File: config.mk
export PLATFORM = asap7
export DESIGN_NAME = mem_stage_lsu
export DESIGN_NICKNAME = d
export VERILOG_FILES = /design/src/rtl/mem_stage_lsu.sv
export SDC_FILE = /design/constraint.sdc
export NUM_CORES = 1
export LEC_CHECK = 0
export BUFFER_PORTS_ARGS = -buffer_cell BUFx2_ASAP7_75t_R
export CELL_PAD_IN_SITES_DETAIL_PLACEMENT = 0
export CELL_PAD_IN_SITES_GLOBAL_PLACEMENT = 2
export CORE_ASPECT_RATIO = 0.75
export CORE_MARGIN = 1.2
export CORE_UTILIZATION = 33
export CORNER = BC
export CTS_CLUSTER_DIAMETER = 25
export CTS_CLUSTER_SIZE = 30
export DETAILED_ROUTE_END_ITERATION = 10
export GPL_TIMING_DRIVEN = 0
export PLACE_DENSITY_LB_ADDON = 0.1
export REMOVE_ABC_BUFFERS = 1
export SKIP_LAST_GASP = 1
export SYNTH_ARGS = -nofsm -noshare
export SYNTH_HDL_FRONTEND = slang
export SYNTH_SLANG_ARGS = --single-unit
export TNS_END_PERCENT = 10
File: constraint.sdc
# times in ps, capacitances in fF
create_clock -name clk -period 260 [get_ports clk]
set_input_delay 52 -clock clk [delete_from_list [all_inputs] [get_ports clk]]
set_output_delay 52 -clock clk [all_outputs]
set_load 0.5 [all_outputs]
File: src/rtl/mem_stage_lsu.sv
// Memory-stage load/store unit: one op in flight, single-beat bus, lane steering and load extension.
// Define MISALIGN_TRAP_EN to trap misaligned accesses; otherwise offending low address bits are dropped.
module mem_stage_lsu #(
    parameter int DATA_W    = 32,
    parameter int ADDR_W    = 32,
    parameter int REGADDR_W = 5
) (
    input  logic                  clk,
    input  logic                  rst,
    input  logic                  in_valid,
    output logic                  in_ready,
    input  logic [1:0]            in_mem_op,
    input  logic [1:0]            in_size,
    input  logic                  in_signed,
    input  logic [REGADDR_W-1:0]  in_rd_addr,
    input  logic [DATA_W-1:0]     in_rd_data,
    input  logic [DATA_W-1:0]     in_mem_data,
    output logic                  bus_req,
    output logic                  bus_we,
    output logic [ADDR_W-1:0]     bus_addr,
    output logic [DATA_W-1:0]     bus_wdata,
    output logic [DATA_W/8-1:0]   bus_wstb,
    input  logic                  bus_ack,
    input  logic [DATA_W-1:0]     bus_rdata,
    output logic                  out_valid,
    input  logic                  out_ready,
    output logic [REGADDR_W-1:0]  out_rd_addr,
    output logic [DATA_W-1:0]     out_rd_data,
    output logic                  out_we,
    output logic                  out_misalign
);
    localparam int STRB_W = DATA_W / 8;
    localparam int LANE_W = $clog2(STRB_W);

    localparam logic [1:0] OP_LOAD  = 2'd1;
    localparam logic [1:0] OP_STORE = 2'd2;

    typedef enum logic [1:0] { IDLE, BUS, DONE } state_t;

    state_t                 state_q, state_d;
    logic                   bus_req_q, bus_req_d;
    logic                   bus_we_q, bus_we_d;
    logic [ADDR_W-1:0]      bus_addr_q, bus_addr_d;
    logic [DATA_W-1:0]      bus_wdata_q, bus_wdata_d;
    logic [STRB_W-1:0]      bus_wstb_q, bus_wstb_d;
    logic                   out_valid_q, out_valid_d;
    logic [REGADDR_W-1:0]   out_rd_addr_q, out_rd_addr_d;
    logic [DATA_W-1:0]      out_rd_data_q, out_rd_data_d;
    logic                   out_we_q, out_we_d;
    logic                   out_misalign_q, out_misalign_d;
    logic [LANE_W-1:0]      lane_q, lane_d;
    logic [1:0]             size_q, size_d;
    logic                   signed_q, signed_d;

    logic [1:0]             op_sz;
    logic [LANE_W-1:0]      op_lane_raw, op_size_lo, op_lane;
    logic [STRB_W-1:0]      op_smask;
    logic [ADDR_W-1:0]      op_addr;
    logic                   is_mem, is_store, trap_hit, accept;

    // Keep the low 2^sz bytes, then fill upward with the sign bit when requested.
    function automatic logic [DATA_W-1:0] load_fmt(input logic [DATA_W-1:0] raw,
                                                   input logic [1:0] sz, input logic sgn);
        logic [DATA_W-1:0] mask, top;
        mask = ~({DATA_W{1'b1}} << (8 << sz));
        top  = raw >> ((8 << sz) - 1);
        return (raw & mask) | ((sgn && top[0]) ? ~mask : '0);
    endfunction

    assign in_ready     = (state_q == IDLE) && (!out_valid_q || out_ready);
    assign accept       = in_valid && in_ready;
    assign bus_req      = bus_req_q;
    assign bus_we       = bus_we_q;
    assign bus_addr     = bus_addr_q;
    assign bus_wdata    = bus_wdata_q;
    assign bus_wstb     = bus_wstb_q;
    assign out_valid    = out_valid_q;
    assign out_rd_addr  = out_rd_addr_q;
    assign out_rd_data  = out_rd_data_q;
    assign out_we       = out_we_q;
    assign out_misalign = out_misalign_q;

    always_comb begin
        is_mem      = (in_mem_op == OP_LOAD) || (in_mem_op == OP_STORE);
        is_store    = (in_mem_op == OP_STORE);
        op_sz       = (DATA_W == 32 && in_size == 2'd3) ? 2'd2 : in_size;
        op_size_lo  = LANE_W'((1 << op_sz) - 1);
        op_lane_raw = in_rd_data[LANE_W-1:0];
`ifdef MISALIGN_TRAP_EN
        trap_hit    = is_mem && ((op_lane_raw & op_size_lo) != '0);
        op_lane     = op_lane_raw;
`else
        trap_hit    = 1'b0;
        op_lane     = op_lane_raw & ~op_size_lo;
`endif
        op_smask    = ~({STRB_W{1'b1}} << (1 << op_sz));
        op_addr     = ADDR_W'(in_rd_data);
        op_addr[LANE_W-1:0] = '0;
    end

    always_comb begin
        state_d        = state_q;
        bus_req_d      = bus_req_q;
        bus_we_d       = bus_we_q;
        bus_addr_d     = bus_addr_q;
        bus_wdata_d    = bus_wdata_q;
        bus_wstb_d     = bus_wstb_q;
        out_valid_d    = out_valid_q;
        out_rd_addr_d  = out_rd_addr_q;
        out_rd_data_d  = out_rd_data_q;
        out_we_d       = out_we_q;
        out_misalign_d = out_misalign_q;
        lane_d         = lane_q;
        size_d         = size_q;
        signed_d       = signed_q;
        case (state_q)
            IDLE: begin
                if (out_valid_q && out_ready) begin
                    out_valid_d    = 1'b0;
                    out_we_d       = 1'b0;
                    out_misalign_d = 1'b0;
                end
                if (accept) begin
                    out_rd_addr_d = in_rd_addr;
                    if (is_mem && !trap_hit) begin
                        state_d     = BUS;
                        bus_req_d   = 1'b1;
                        bus_we_d    = is_store;
                        bus_addr_d  = op_addr;
                        bus_wdata_d = is_store ? (in_mem_data << {op_lane, 3'b000}) : '0;
                        bus_wstb_d  = is_store ? (op_smask << op_lane) : '0;
                        lane_d      = op_lane;
                        size_d      = op_sz;
                        signed_d    = in_signed;
                    end else begin
                        // NONE/reserved pass straight through; trapped accesses report here too.
                        out_valid_d    = 1'b1;
                        out_misalign_d = trap_hit;
                        out_we_d       = !is_mem && (in_rd_addr != '0);
                        out_rd_data_d  = is_mem ? '0 : in_rd_data;
                    end
                end
            end
            BUS: begin
                if (bus_ack) begin
                    state_d       = DONE;
                    bus_req_d     = 1'b0;
                    bus_we_d      = 1'b0;
                    bus_wstb_d    = '0;
                    out_valid_d   = 1'b1;
                    out_we_d      = !bus_we_q && (out_rd_addr_q != '0);
                    out_rd_data_d = bus_we_q ? '0
                                  : load_fmt(bus_rdata >> {lane_q, 3'b000}, size_q, signed_q);
                end
            end
            DONE: begin
                if (out_ready) begin
                    state_d     = IDLE;
                    out_valid_d = 1'b0;
                    out_we_d    = 1'b0;
                end
            end
            default: state_d = IDLE;
        endcase
    end

    always_ff @(posedge clk) begin
        if (rst) begin
            state_q        <= IDLE;
            bus_req_q      <= 1'b0;
            bus_we_q       <= 1'b0;
            bus_addr_q     <= '0;
            bus_wdata_q    <= '0;
            bus_wstb_q     <= '0;
            out_valid_q    <= 1'b0;
            out_rd_addr_q  <= '0;
            out_rd_data_q  <= '0;
            out_we_q       <= 1'b0;
            out_misalign_q <= 1'b0;
            lane_q         <= '0;
            size_q         <= '0;
            signed_q       <= 1'b0;
        end else begin
            state_q        <= state_d;
            bus_req_q      <= bus_req_d;
            bus_we_q       <= bus_we_d;
            bus_addr_q     <= bus_addr_d;
            bus_wdata_q    <= bus_wdata_d;
            bus_wstb_q     <= bus_wstb_d;
            out_valid_q    <= out_valid_d;
            out_rd_addr_q  <= out_rd_addr_d;
            out_rd_data_q  <= out_rd_data_d;
            out_we_q       <= out_we_d;
            out_misalign_q <= out_misalign_d;
            lane_q         <= lane_d;
            size_q         <= size_d;
            signed_q       <= signed_d;
        end
    end
endmodule

==> results of run 1 <==
## registers in the layout (all words and copies together), names as in the netlist, 2 cells and up
signal	count
bus_wdata	32
size_q	2
out_rd_addr	5
lane_q	2
out_rd_data	32
bus_addr	30
state_q	2
bus_wstb	4
## cell usage after synthesis
library cell  instances
OA21x2               43
AND2x4                2
OA211x2              64
AND4x2                1
OA31x2                1
AND3x1               41
AOI221x1             14
BUFx3                12
AOI21x1               8
AND5x1                1
OR3x4                 1
AOI211x1             20
AO222x2               7
AO21x1              130
AO32x1                1
BUFx6f                5
XOR2x2                1
OR2x2                 3
TIELOx1               1
NOR2x1               11
OAI21x1               2
NOR3x1                1
NAND2x2               1
AOI22x1              16
NAND2x1              33
AO22x1                8
XNOR2x2               1
OR5x1                 1
INVx1               126
BUFx4f                2
OR3x1                19
AND2x2               59
AND4x1                4
DFFHQNx1            115
BUFx2                52
AO221x1              12
AO21x2                1
## critical path, delay by kind of cell, from the launching register on
family,cells,cell delay (ps)
compound gates,4,104
flops,1,53
simple gates,1,76
## kinds of logic (layout without fill, tap and decap cells)
family                    after synthesis  after routing  synth area share
and+or+nand+nor                       178            180             0.162
AOI/OAI and AO/OA                     327            327             0.380
xor gates and xnor gates                2              2           0.00325
buffers and inverters                 197            384             0.115
other                                   1              2          0.000443
DFF                                   115            115             0.340
## final timing paths
kind / startpoint / endpoint / slack, ps / cells past startpoint
max: state_q[0] / out_rd_data[5] / 5 / 5
min: in_rd_data[6] / out_rd_data[6] / 9 / 3
max reg2reg: state_q[0] / out_rd_data[5] / 5 / 5
min reg2reg: out_misalign / out_misalign / 37 / 1
## metrics by stage
step                      setup TNS, ps  instances  power (mW)  hold WS [ps]  utilization
after floorplan                   -6233        750        1.17          35.2            -
after global placement           -19379       1077        1.36          37.6        0.386
after detailed placement          -8535       1082        1.36          36.8        0.391
after CTS                         -38.0       1117        2.30          6.76        0.414
after global routing              -41.8       1118        2.35          6.55        0.414
final                                 0       1118        2.29          9.46        0.414
## layer usage
| layer | part of all wire | wire, µm |
|---|---|---|
| M3 | 0.39 | 1240 |
| M7 | 0 | 0 |
| M4 | 0.083 | 264 |
| M5 | 0.070 | 224 |
| M2 | 0.46 | 1460 |
| M6 | 0 | 0 |
## power groups by stage
stage	registers (mW)	clock network (mW)	logic, mW
final	0.789	0.941	0.555
after global placement	0.811	0	0.547
after floorplan	0.807	0	0.361
after detailed placement	0.811	0	0.551
after global routing	0.792	0.975	0.586
after CTS	0.789	0.951	0.558
## cell type report
type                       count  area (µm²)
inverter                     126        5.57
timing repair buffer         226        17.6
clock buffer                  29        5.90
multi-input combinational    509        54.2
fill                        1564         170
sequential                   115        33.6
tap                          108        3.15
clock inverter                 3       0.219
tie                            2      0.0875
## timing repair
item / CTS / global route
pin swaps: 2 / 1
hold buffers: 0 / 0
gates cloned: 2 / 0
setup buffers: 1 / 1
endpoints found under the setup margin: 98 / 73
resized for setup: 5 / 1
==> reports/summary.txt, run 1 <==
Vias in the first global route: 7692
Worst slack, placed: -114 ps
Initial Utilization: 0.340
DRC viols: 0
TritonCTS Buffers: 17
Number of max-cap violations: 0
Skew final: 3.43 ps
Pwr per Cell Area: 19000 nW/µm²
Crit. End Element: flop
Net Sw Frac: 0.271
Setup Crit Path Kind: reg -> reg
Ratio of cells with drive above 1 in the final layout: 0.446
GR Util M3: 0.153
H-tree depth: 4
Port bufs: 219
Leak: 74.6 nW
Die Wd: 22.4 µm
Layer with the highest usage: M2
Routed vias/inst: 7.59
GR Overflow Total: 0
Power Internal: 1.67 mW
Final setup violation count: 0
Area Overhead vs Synth: 21.8%
Count of different cell masters after synthesis: 37
CP max FO: 22
Synthesized area per cell: 0.120 µm²
Run status: completed
Crit path launch type: flop
Drt initial violations: 186
Fin worst setup slack: 5.17 ps
Register area share after synthesis: 0.340
RD Place Congestion: 0.558
Die height: 17.4 µm
Synth area leaders: DFFHQNx1 34%, AO21x1 12%, OA211x2 7.6%
Core footprint: 291 µm²
Clk pwr share: 0.412
Critical Path, Cell by Cell: OA211x2 > AO21x2 > NAND2x1 > AOI21x1 > AOI221x1
Flops & latches, synth: 115
Synthesis warning total: 1
Hold Fails Final Rpt: 0
Register share of total power: 0.345
Sw Pwr: 0.619 mW
Slowest CP cell: NAND2x1
Combinational share of power: 0.243
M4 Use GR: 0.0398
Max Transition Viols Final: 0
Rel. slew slack: 0.511
Final wirelength: 3190 µm
Synth Instances: 820
CP Data Arrival Time: 302 ps
I/O pins: 222
Std-Cell Rows: 54
Detail Route Antenna Nets: 0
Routed len/inst: 2.85 µm
Skew-Pair Late Insertion Delay: 63 ps
Post-synth top area share: 0.340
Initial DRT Pass Iterations: 4
CTS max path bufs: 2
Cell Area, Synth: 98.8 µm²
Gr usage total: 0.0967
Area leader, netlist: DFFHQNx1
F_max: 3920 MHz
ANT cells: 0
Clock Sinks: 115
Worst-Margin Slew: 156 ps
CTS tree: built
Via Count: 8491
CTS root buf: BUFx4
Clock transition at path regs: 11 ps
Most frequent cells in the layout: 221 x BUFx2, 130 x AO21x1, 122 x INVx1
RSZ-0062 raised after global routing: yes
Die footprint: 389 µm²
First-pass GRT wire length: 4600 µm
Nets: 1108
CP required: 307 ps
Largest stage delay on the critical path: 76 ps
Peak VDD IR: 5.19 mV
Commonest non-fill, non-tap cell in the layout: BUFx2
Detail Placement HPWL: 2250 µm
Placed cell area: 114 µm²
Pin count of the biggest net entering global routing: 42
Tmin final: 255 ps
Hold Crit Class: in -> reg
Final worst-path cycle share: 0.980
M2 Resource Use GR: 0.244
Design Area, Final: 120 µm²
Power figures use the tool's default switching activity.
==> inputs of run 2 (changes only) <==
- CELL_PAD_IN_SITES_DETAIL_PLACEMENT: 0 -> 1
- CELL_PAD_IN_SITES_GLOBAL_PLACEMENT: 2 -> 1
- CORE_UTILIZATION: 33 -> 41
==> reports/summary.txt, run 2 (synthesis gave the netlist of run 1 again) <==
Run status: complete, but fails checks
Failing checks: negative setup slack
Worst-Margin Slew: 153 ps (-3.46 ps)
Peak VDD IR: 7.24 mV (+40%)
Gr usage total: 0.109 (+0.0121)
Die footprint: 322 µm² (-17%)
Detail Route Antenna Nets: 0 (unchanged)
Reg2Reg Launch Point: state_q[1]
Hold Crit Class: in -> reg
Pwr per Cell Area: 19000 nW/µm² (-0.12%)
ANT cells: 0 (unchanged)
Drt initial violations: 175 (-5.9%)
CP required: 312 ps (+5 ps)
GR Overflow Total: 0 (unchanged)
Leak: 74.3 nW (-0.40%)
Most frequent cells in the layout: 221 x BUFx2, 130 x AO21x1, 122 x INVx1
Clock Sinks: 115 (unchanged)
Fin util: 0.506 (+0.0920)
Fill cell count: 1672 (+6.9%)
Reg-to-reg endpoint: bus_wdata[20]
Setup Crit Path Kind: reg -> reg
DRC viols: 0 (unchanged)
First-pass GRT wire length: 4370 µm (-5.0%)
Ratio of cells with drive above 1 in the final layout: 0.444 (-0.00154)
Register share of total power: 0.348 (+0.003)
Initial Utilization: 0.418 (+0.0777)
Final setup violation count: 2 (+2)
Detail Placement HPWL: 2080 µm (-7.5%)
Crit path launch type: flop
Routed len/inst: 2.64 µm (-7.5%)
WHS Endpoint: out_rd_data[3]
Nets: 1107 (-0.090%)
FF-to-FF setup slack: -0.4 ps (-6 ps)
RSZ-0062 raised after global routing: yes
Final wirelength: 2920 µm (-8.4%)
Port bufs: 219 (unchanged)
TritonCTS Buffers: 17 (unchanged)
Hold slack: 10.9 ps (+1.45 ps)
Clk pwr share: 0.411 (about the same)
I/O pins: 222 (unchanged)
Slowest CP cell: DFFHQNx1
CP Data Arrival Time: 312 ps (+10 ps)
Skew-Pair Late Insertion Delay: 61 ps (about the same)
Commonest non-fill, non-tap cell in the layout: BUFx2
Combinational share of power: 0.242 (about the same)
Rel. slew slack: 0.522 (+0.0108)
Number of max-cap violations: 0 (unchanged)
Largest stage delay on the critical path: 58 ps (-18 ps)
Hold Crit Start: in_rd_data[3]
Top cell by count, worst path: AND2x2
Crit. End Element: flop
Net Sw Frac: 0.267 (-0.00391)
Routed vias/inst: 7.66 (+0.83%)
F_max: 3840 MHz (-2.1%)
Hold buffers post-CTS: 0 (unchanged)
Critical Path, Cell by Cell: AND2x2 > AND2x4 > AND3x1 > AO222x2 > AND2x2
Std-Cell Rows: 49 (-9.3%)
CP startpoint: state_q[1]
Dpl cells: 1071 (-1.0%)
Area Overhead vs Synth: 21.2%
CP max FO: 41 (+86%)
Sw Pwr: 0.606 mW (-2.1%)
CTS max path bufs: 2 (unchanged)
Initial DRT Pass Iterations: 4 (unchanged)
Pin count of the biggest net entering global routing: 49 (+17%)
RD Place Congestion: 0.556 (-0.32%)
Vias in the first global route: 7977 (+3.7%)
Skew final: 3.26 ps (-0.174 ps)
Fin worst setup slack: -0.353 ps (-5.53 ps)
Worst Reg-to-Reg Cells: 5 (unchanged)
Clock transition at path regs: 11 ps (about the same)
H-tree depth: 4 (unchanged)
Pwr Total: 2.27 mW (-0.63%)
Via Count: 8477 (-0.16%)
CTS tree: built
Core footprint: 236 µm² (-19%)
Max Transition Viols Final: 0 (unchanged)
Power Internal: 1.67 mW (about the same)
Fin cells: 1107 (-0.98%)
Die Wd: 20.3 µm (-9.2%)
Die height: 15.8 µm (-8.9%)
Hold Fails Final Rpt: 0 (unchanged)
Tmin final: 260 ps (+5.53 ps)
WHS Path Cells: 3 (unchanged)
CTS root buf: BUFx4
Final worst-path cycle share: 1.00 (+0.0213)
[run 2: cell type report]
cell class              count  area, µm²  area share
repair buffers            225       17.4       0.145
multi-input cells         509       54.1       0.452
inverters                 126       5.57      0.0465
flip-flops and latches    115       33.6       0.280
well taps                  98       2.86      0.0239
clock inverters             3      0.219     0.00183
tie cells                   2     0.0875    0.000731
clock buffers              29       5.90      0.0493
[run 2: worst max path at each step]
stage | to | slack (ps) | depth (start not counted)
after global placement | bus_wdata[10] | -207 | 6
final | bus_wdata[20] | -0.4 | 5
after detailed placement | bus_wdata[16] | -104 | 7
after CTS | bus_wdata[17] | -0.2 | 6
after global routing | bus_wdata[22] | -6 | 5
after floorplan | bus_wdata[10] | -88 | 5
[run 2: critical path, delay by kind of cell (launching register included)]
kind             cells  cell delay [ps]
AO/OA/AOI/OAI        1               34
AND/OR/NAND/NOR      4              142
flip-flops           1               58
[run 2: power by group through the flow]
stage	Clock [mW]	Sequential [mW]	Combinational, mW
finish	0.933	0.790	0.549
global route	0.965	0.792	0.577
CTS	0.941	0.790	0.550
detailed placement	0	0.811	0.544
global placement	0	0.811	0.538
floorplan	0	0.807	0.361
[run 2: through the flow]
stage | setup TNS [ps] | cell area, µm² | setup WS [ps]
CTS | -0.233 | 120 | -0.173
global placement | -17733 | 112 | -207
floorplan | -6233 | 93.0 | -87.8
finish | -0.603 | 120 | -0.353
global route | -39.8 | 120 | -5.66
detailed placement | -8140 | 113 | -104
[run 2: per-layer routing]
layer,up-vias,GRT usage,wire (µm),part of all wire
M5,0,0.0370,162,0.055
M1,3214,-,-,-
M4,147,0.0481,301,0.10
M6,0,0,0,0
M2,4598,0.268,1300,0.44
M7,-,0,0,0
M3,518,0.184,1160,0.40
[run 2: timing repair]
item	4_1_cts	5_1_grt
gates resized for setup	5	0
setup buffers	1	1
pin swaps	2	1
gates cloned	2	0
setup endpoints to repair	84	57
